File: src/rtl/mul_issue_ctrl_pkg.sv
// Shared opcodes, datapath width and result correction for the multiplier
// issue/writeback wrapper.
package mul_pkg;

    localparam int XLEN = 32;

    localparam logic [1:0] OP_MUL    = 2'd0;
    localparam logic [1:0] OP_MULH   = 2'd1;
    localparam logic [1:0] OP_MULHSU = 2'd2;
    localparam logic [1:0] OP_MULHU  = 2'd3;

    // The core produces a signed*signed product; unsigned high words are
    // recovered by adding back the operand whose partner had its MSB set.
    function automatic logic [XLEN-1:0] mul_fix(
        input logic [1:0]        op,
        input logic [2*XLEN-1:0] dst,
        input logic [XLEN-1:0]   a,
        input logic [XLEN-1:0]   b
    );
        logic [XLEN-1:0] hi;
        logic [XLEN-1:0] add_a;
        logic [XLEN-1:0] add_b;
        logic [XLEN-1:0] res;
        hi    = dst[2*XLEN-1:XLEN];
        add_a = b[XLEN-1] ? a : {XLEN{1'b0}};
        add_b = a[XLEN-1] ? b : {XLEN{1'b0}};
        case (op)
            OP_MUL:    res = dst[XLEN-1:0];
            OP_MULH:   res = hi;
            OP_MULHSU: res = hi + add_a;
            OP_MULHU:  res = hi + add_a + add_b;
            default:   res = dst[XLEN-1:0];
        endcase
        return res;
    endfunction

endpackage

File: src/rtl/mul_issue_ctrl_fifo.sv
// Result FIFO with a registered show-ahead head, plus its overflow checker.
// count includes the head register, so it is the number of results held.
module mul_res_fifo #(
    parameter int DEPTH = 4,
    parameter int WIDTH = 36
) (
    input  logic                       clk,
    input  logic                       rst_n,
    input  logic                       push,
    input  logic [WIDTH-1:0]           din,
    input  logic                       pop,
    output logic [WIDTH-1:0]           dout,
    output logic                       dout_valid,
    output logic                       full,
    output logic                       empty,
    output logic [$clog2(DEPTH+1)-1:0] count
);

    localparam int AW = (DEPTH > 1) ? $clog2(DEPTH) : 1;
    localparam int CW = $clog2(DEPTH + 1);

    logic [WIDTH-1:0] r_mem [DEPTH];
    logic [AW-1:0]    r_wr_ptr;
    logic [AW-1:0]    r_rd_ptr;
    logic [CW-1:0]    r_mem_cnt;
    logic             r_out_vld;
    logic [WIDTH-1:0] r_out_data;
    logic             w_pop_ok;
    logic             w_fetch;

    function automatic logic [AW-1:0] ptr_inc(input logic [AW-1:0] p);
        return (p == AW'(DEPTH - 1)) ? {AW{1'b0}} : p + AW'(1);
    endfunction

    assign w_pop_ok = pop & r_out_vld;
    // Refill the head register whenever it is empty or being consumed.
    assign w_fetch  = (r_mem_cnt != CW'(0)) & (~r_out_vld | w_pop_ok);

    // Storage array write port.
    always_ff @(posedge clk) begin
        if (push) begin
            r_mem[r_wr_ptr] <= din;
        end
    end

    // Pointers, occupancy and the registered head.
    always_ff @(posedge clk or negedge rst_n) begin
        if (!rst_n) begin
            r_wr_ptr   <= {AW{1'b0}};
            r_rd_ptr   <= {AW{1'b0}};
            r_mem_cnt  <= {CW{1'b0}};
            r_out_vld  <= 1'b0;
            r_out_data <= {WIDTH{1'b0}};
        end else begin
            if (push) begin
                r_wr_ptr <= ptr_inc(r_wr_ptr);
            end
            if (w_fetch) begin
                r_rd_ptr   <= ptr_inc(r_rd_ptr);
                r_out_vld  <= 1'b1;
                r_out_data <= r_mem[r_rd_ptr];
            end else if (w_pop_ok) begin
                r_out_vld  <= 1'b0;
            end
            r_mem_cnt <= r_mem_cnt + CW'(push) - CW'(w_fetch);
        end
    end

    assign dout       = r_out_data;
    assign dout_valid = r_out_vld;
    assign count      = r_mem_cnt + CW'(r_out_vld);
    assign full       = (count == CW'(DEPTH));
    assign empty      = (count == CW'(0));

endmodule

module mul_res_fifo_chk (
    input logic clk,
    input logic rst_n,
    input logic push,
    input logic pop,
    input logic full
);

    a_no_overflow: assert property (@(posedge clk) disable iff (!rst_n)
        !(push && full && !pop));

endmodule

File: src/rtl/mul_issue_ctrl.sv
// Issue/writeback wrapper for a fixed-latency signed multiplier core: credit-based
// admission, in-flight tracking, unsigned high-word correction and a result FIFO.
module mul_issue_ctrl
    import mul_pkg::*;
#(
    parameter int MUL_LAT    = 3,
    parameter int FIFO_DEPTH = 4,
    parameter int TAG_W      = 4
) (
    input  logic              clk,
    input  logic              rst_n,
    input  logic              in_valid,
    output logic              in_ready,
    input  logic [1:0]        in_op,
    input  logic [XLEN-1:0]   in_a,
    input  logic [XLEN-1:0]   in_b,
    input  logic [TAG_W-1:0]  in_tag,
    output logic [XLEN-1:0]   mul_op1,
    output logic [XLEN-1:0]   mul_op2,
    input  logic [2*XLEN-1:0] mul_dst,
    output logic              out_valid,
    input  logic              out_ready,
    output logic [XLEN-1:0]   out_data,
    output logic [TAG_W-1:0]  out_tag,
    output logic              busy
);

    localparam int NST = MUL_LAT + 1;
    localparam int FW  = XLEN + TAG_W;
    localparam int CW  = $clog2(NST + FIFO_DEPTH + 1);
    localparam int FCW = $clog2(FIFO_DEPTH + 1);

    logic [NST-1:0]   r_vld;
    logic [1:0]       r_op  [NST];
    logic [TAG_W-1:0] r_tag [NST];
    logic [XLEN-1:0]  r_a   [NST];
    logic [XLEN-1:0]  r_b   [NST];
    logic [XLEN-1:0]  r_op1;
    logic [XLEN-1:0]  r_op2;

    logic             w_accept;
    logic             w_push;
    logic             w_pop;
    logic             w_full;
    logic             w_empty;
    logic             w_fifo_vld;
    logic [FW-1:0]    w_push_data;
    logic [FW-1:0]    w_head;
    logic [FCW-1:0]   w_fifo_cnt;
    logic [CW-1:0]    w_stage_cnt;
    logic [CW-1:0]    w_inflight;

    // Count occupied tracking stages.
    always_comb begin
        w_stage_cnt = {CW{1'b0}};
        for (int i = 0; i < NST; i++) begin
            w_stage_cnt = w_stage_cnt + CW'(r_vld[i]);
        end
    end

    // Every accepted op owns a FIFO slot until popped, so the core never overruns it.
    assign w_inflight = w_stage_cnt + CW'(w_fifo_cnt);
    assign in_ready   = (w_inflight < CW'(FIFO_DEPTH));
    assign w_accept   = in_valid & in_ready;

    // Operand registers feeding the core.
    always_ff @(posedge clk or negedge rst_n) begin
        if (!rst_n) begin
            r_op1 <= {XLEN{1'b0}};
            r_op2 <= {XLEN{1'b0}};
        end else if (w_accept) begin
            r_op1 <= in_a;
            r_op2 <= in_b;
        end
    end

    // Tracking shift register: tail lines up with the core's dst for that op.
    always_ff @(posedge clk or negedge rst_n) begin
        if (!rst_n) begin
            r_vld <= {NST{1'b0}};
            for (int i = 0; i < NST; i++) begin
                r_op[i]  <= 2'd0;
                r_tag[i] <= {TAG_W{1'b0}};
                r_a[i]   <= {XLEN{1'b0}};
                r_b[i]   <= {XLEN{1'b0}};
            end
        end else begin
            r_vld <= {r_vld[NST-2:0], w_accept};
            if (w_accept) begin
                r_op[0]  <= in_op;
                r_tag[0] <= in_tag;
                r_a[0]   <= in_a;
                r_b[0]   <= in_b;
            end
            for (int i = 1; i < NST; i++) begin
                r_op[i]  <= r_op[i-1];
                r_tag[i] <= r_tag[i-1];
                r_a[i]   <= r_a[i-1];
                r_b[i]   <= r_b[i-1];
            end
        end
    end

    assign w_push      = r_vld[NST-1];
    assign w_push_data = {r_tag[NST-1],
                          mul_fix(r_op[NST-1], mul_dst, r_a[NST-1], r_b[NST-1])};
    assign w_pop       = out_ready & w_fifo_vld;

    mul_res_fifo #(
        .DEPTH (FIFO_DEPTH),
        .WIDTH (FW)
    ) u_fifo (
        .clk        (clk),
        .rst_n      (rst_n),
        .push       (w_push),
        .din        (w_push_data),
        .pop        (w_pop),
        .dout       (w_head),
        .dout_valid (w_fifo_vld),
        .full       (w_full),
        .empty      (w_empty),
        .count      (w_fifo_cnt)
    );

    mul_res_fifo_chk u_fifo_chk (
        .clk   (clk),
        .rst_n (rst_n),
        .push  (w_push),
        .pop   (w_pop),
        .full  (w_full)
    );

    assign mul_op1   = r_op1;
    assign mul_op2   = r_op2;
    assign out_valid = w_fifo_vld;
    assign out_data  = w_head[XLEN-1:0];
    assign out_tag   = w_head[FW-1:XLEN];
    assign busy      = (|r_vld) | ~w_empty;

endmodule

File: config.mk
export PLATFORM = asap7
export DESIGN_NAME = mul_issue_ctrl
export DESIGN_NICKNAME = d
export VERILOG_FILES = /design/src/rtl/mul_issue_ctrl_pkg.sv /design/src/rtl/mul_issue_ctrl_fifo.sv /design/src/rtl/mul_issue_ctrl.sv
export SDC_FILE = /design/constraint.sdc
export NUM_CORES = 1
export LEC_CHECK = 0
export BUFFER_PORTS_ARGS = -buffer_cell BUFx2_ASAP7_75t_R
export CAP_MARGIN = 5
export CORE_MARGIN = 2.5
export CORE_UTILIZATION = 40
export CORNER = BC
export CTS_CLUSTER_DIAMETER = 20
export CTS_CLUSTER_SIZE = 24
export DETAILED_ROUTE_END_ITERATION = 7
export SYNTH_ARGS = -nofsm -noshare
export SYNTH_HDL_FRONTEND = slang
export SYNTH_SLANG_ARGS = --single-unit
File: constraint.sdc
# times in ps, capacitances in fF
create_clock -name clk -period 560 [get_ports clk]
set_input_delay 28 -clock clk [delete_from_list [all_inputs] [get_ports clk]]
set_output_delay 28 -clock clk [all_outputs]
set_load 2 [all_outputs]
==> metrics list <==
- The run finished with clean final reports.
- For this block, the routed nets add up to a little over 9000 um of wire.
- Summing over every cut layer, the via total after detailed routing is approximately 27000.
- Flip-flop and latch count after synthesis: between 400 and 500
- The number of max-slew violations in the final report came to 0.
* Final net count: 3746
* Depth of the CTS H-tree: 1
- Most instantiated flip-flop cell in the synthesis netlist: DFFASRHQNx1_ASAP7_75t_R
- Average footprint of a synthesized cell: ~0.14 sq um
* Placeable core area: 969 sq um
* Final hold violations: 0
- Subtracting the final worst setup slack from the clock period gives between 500 and 600 ps.
* Layout fillers: 4972
* Worst hold path class: in2reg
- Across the run, the number of max-cap violations was 0.
* Commonest cells in the synthesized netlist: 405 x INVx1_ASAP7_75t_R, 328 x DFFASRHQNx1_ASAP7_75t_R, 229 x AO21x1_ASAP7_75t_R
- The die is 36.3 um wide.
- Cell depth of the worst hold path: 4
* R2R depth: 18
* Number of nets still failing antenna checks after routing: 0
- Of the synthesized area, sequential elements account for between 40% and 50%.
- For this run, design rule violations remaining after detail routing come to 0.
* Highest ir drop seen on vdd: around 5100 uV
- P per Cell Area: about 18000 nW/um^2
- Hold_sp: mul_dst[30]
* Highest fanout seen on the critical path: 52
- Share of cells above drive strength 1: ~37%
* Crit path DAT: between 500 and 600 ps
* Clk sinks: ~470
- Final setup violation count: 0
- Distinct cell type count after synthesis: 46
- Relative slew slack: under 10%
* Longest Clk Path Bufs: 3
* Number of cell rows: around 120
- Relative to the synthesized area, the layout overhead comes to 14.7%.
* Leading cell types by total area after synthesis: DFFASRHQNx1_ASAP7_75t_R 32%, DFFHQNx1_ASAP7_75t_R 11%, AO21x1_ASAP7_75t_R 5.1%, NAND2x1_ASAP7_75t_R 5.0%, OA21x2_ASAP7_75t_R 4.7%
- Count of routing violations after the opening detailed-route iteration: ~770
* Final WS setup: roughly 25 ps
- Global routing used 8.15% of the available tracks.
- In the routed layout, each cell is associated on average with a via count of ~7.0.
- For this design, the CTS-stage hold fixing added approximately 320 buffers.
* Global route total overflow: 0
- Highest clock rate: approximately 1900 MHz
- Among all cell types in the netlist, the one instantiated most often is INVx1_ASAP7_75t_R.
* Worst-Margin Slew: approximately 300 ps
- The clock reaches the later pin of the worst-skew pair after between 70 and 80 ps.
- Required time of the critical path: 625 ps
- Critical Setup Path Class: reg2reg
- For this run, the number of Yosys warnings is 1.
* Largest net degree at the start of global routing: 89
* Reg2Reg Launch Point: r_b[31]
* Minimum setup slack among reg-to-reg paths: ~25 ps
- Worst hold margin: ~5.3 ps
- TritonCTS Buffers: 23
- The via count of the first global-routing pass was approximately 24000.
- Count of boundary I/O pins: 241
* Post-layout instance count excluding filler cells: 3898
- Clock transition at the registers of the reported paths: 15 ps
- Dividing the detail-routed wire length by the instance count gives around 2.4 um.
- The synthesized netlist occupies a cell area of 391 sq um.
* Post-synthesis async set-or-reset flop share: 69.5%
- STA classifies the critical path startpoint as a register.
- The analysis attributes to cell leakage a power of between 200 and 250 nW.
- Min-Delay Endpoint: u_fifo.r_mem[0][30]
- Capturing point of the worst reg2reg path: u_fifo.r_mem[2][28]
- The biggest area contributor in the post-synthesis netlist is DFFASRHQNx1_ASAP7_75t_R.
* Wire length of the first global-routing pass: around 14000 um
- Proportion of netlist area held by the largest area contributor: between 30% and 40%
- Library cell used as clock root buffer: BUFx8_ASAP7_75t_R
- The floorplan step set the die height to 36.3 um.
- Input and output buffers added on the ports amount to between 200 and 250.
- The worst setup path is captured at a register.
* DIE AREA: around 1300 sq um
- Routability-driven placement finished with a final weighted congestion of approximately 0.6.
- Number of gates resized after CTS: 0
- Initial standard-cell utilization of the core: 40.4%
* Number of diodes added for antenna fixing: 0
* Buffers inserted during post-CTS setup optimization: 0
- Prior to clock tree synthesis, the placed netlist has a worst setup slack of 55.1 ps.
* Total Negative Setup Slacks: 0 ps
- Router iterations before antenna repair: 4
- Share of the cycle needed by the critical path after routing: ~95%
- Clock skew on the completed layout was measured at roughly 13 ps.
- Synthesis produced a netlist whose cell count is ~2900.
* Unrepaired setup endpoints after global routing: false
- Final design utilization: 46.3%
* Cell Count Post-Placement: ~3500
- Post-DP HPWL: 6780 um
* TritonCTS clock tree: built
## power breakdown
| part | total, mW | switching [mW] | internal [mW] |
|---|---|---|---|
| Combinational | 4.54 | 2.25 | 2.29 |
| Sequential | 2.74 | 0.464 | 2.28 |
| Clock | 0.786 | 0.412 | 0.373 |
| Total | 8.07 | 3.13 | 4.94 |
## cells by family after synthesis
family	synth area share, %
XOR/XNOR	4.80
other	0.0112
buffers and inverters	8.98
adder cells (fa/ha/maj)	1.07
AO/OA/AOI/OAI	22.9
flip-flops	42.5
AND/OR/NAND/NOR	19.7
## metal layers
| layer | share of wire [%] | wire length (um) | track usage, % | vias to the layer above |
|---|---|---|---|---|
| M5 | 3.9 | 361 | 2.01 | 6 |
| M2 | 42 | 3830 | 20.0 | 15300 |
| M7 | 0.022 | 2 | 0 | - |
| M6 | 0.043 | 4 | 0 | 2 |
| M1 | - | - | - | 10600 |
| M4 | 9.4 | 864 | 2.54 | 164 |
| M3 | 45 | 4150 | 15.4 | 1162 |
## cell usage in the layout, fill, tap and decap left out, types with 9 or more instances in the layout
master	synthesis	final
AO21x1_ASAP7_75t_R	229	229
OAI21x1_ASAP7_75t_R	29	29
BUFx16f_ASAP7_75t_R	0	20
OAI22x1_ASAP7_75t_R	11	11
INVx1_ASAP7_75t_R	405	404
AO22x1_ASAP7_75t_R	21	21
XOR2x2_ASAP7_75t_R	28	28
NAND2x1_ASAP7_75t_R	225	225
TIEHIx1_ASAP7_75t_R	1	328
MAJx2_ASAP7_75t_R	24	24
AND2x2_ASAP7_75t_R	101	100
DFFHQNx1_ASAP7_75t_R	144	144
XNOR2x2_ASAP7_75t_R	88	88
AO222x2_ASAP7_75t_R	12	12
OA21x2_ASAP7_75t_R	182	182
AND4x1_ASAP7_75t_R	17	17
AO221x1_ASAP7_75t_R	16	16
OR3x1_ASAP7_75t_R	103	103
BUFx6f_ASAP7_75t_R	3	9
OR2x2_ASAP7_75t_R	87	87
BUFx3_ASAP7_75t_R	14	21
AND3x1_ASAP7_75t_R	47	47
AO32x1_ASAP7_75t_R	13	13
OA31x2_ASAP7_75t_R	15	15
AOI22x1_ASAP7_75t_R	15	15
OA211x2_ASAP7_75t_R	119	119
DFFASRHQNx1_ASAP7_75t_R	328	328
NOR2x1_ASAP7_75t_R	192	192
NAND3x1_ASAP7_75t_R	12	12
BUFx2_ASAP7_75t_R	216	571
OA33x2_ASAP7_75t_R	9	9
AOI21x1_ASAP7_75t_R	66	66
OR4x1_ASAP7_75t_R	49	49
AO211x2_ASAP7_75t_R	12	12
NOR3x1_ASAP7_75t_R	9	9
## registers in the layout, indices dropped and copies added, names as in the netlist
signal,flops
u_fifo.dout,36
u_fifo.r_mem,144
r_a,128
u_fifo.dout_valid,1
r_b,128
u_fifo.r_mem_cnt,3
u_fifo.r_rd_ptr,2
r_vld,4
r_tag,16
r_op,8
u_fifo.r_wr_ptr,2
## worst max-delay path by stage
stage,cells after the start,to,startpoint,slack [ps]
floorplan,25,u_fifo.r_mem[1][30],r_b[31],0.6
global placement,16,u_fifo.r_mem[3][31],r_b[31],58
detailed placement,16,u_fifo.r_mem[3][31],r_b[31],55
CTS,18,u_fifo.r_mem[2][28],r_b[31],50
global route,18,u_fifo.r_mem[2][28],r_b[31],25
finish,18,u_fifo.r_mem[2][28],r_b[31],25
## area by class of cell
| class | count | area (sq um) | area share (%) |
|---|---|---|---|
| multi-input cells | 1779 | 190 | 42.3 |
| flip-flops and latches | 472 | 166 | 37.1 |
| repair buffers | 594 | 44.4 | 9.88 |
| inverters | 405 | 17.7 | 3.95 |
| tie cells | 328 | 14.3 | 3.20 |
| well taps | 288 | 8.40 | 1.87 |
| clock buffers | 31 | 7.52 | 1.68 |
| clock inverters | 1 | 0.321 | 0.0715 |
## worst max-delay path, cell delays in order (launching register included)
cell and delay, ps:
DFFASRHQNx1_ASAP7_75t_R 51, BUFx6f_ASAP7_75t_R 24, BUFx6f_ASAP7_75t_R 34, AO21x1_ASAP7_75t_R 26, AND3x1_ASAP7_75t_R 14, AOI21x1_ASAP7_75t_R 23, OR2x2_ASAP7_75t_R 22, OA222x2_ASAP7_75t_R 30
AND4x1_ASAP7_75t_R 23, OR4x1_ASAP7_75t_R 24, XNOR2x2_ASAP7_75t_R 38, OR4x1_ASAP7_75t_R 32, OA222x2_ASAP7_75t_R 24, OA31x2_ASAP7_75t_R 23, OA21x2_ASAP7_75t_R 19, XNOR2x2_ASAP7_75t_R 19
NAND2x1_ASAP7_75t_R 14, AO32x1_ASAP7_75t_R 25, BUFx2_ASAP7_75t_R 14
## per-stage QoR
stage                     power (mW)  instance area [sq um]
after floorplan                 6.65                    407
final                           8.07                    449
after global routing            8.37                    449
after detailed placement        7.12                    417
after global placement          7.10                    417
after CTS                       8.09                    449
No activity file was read; power rests on OpenSTA's default activity.
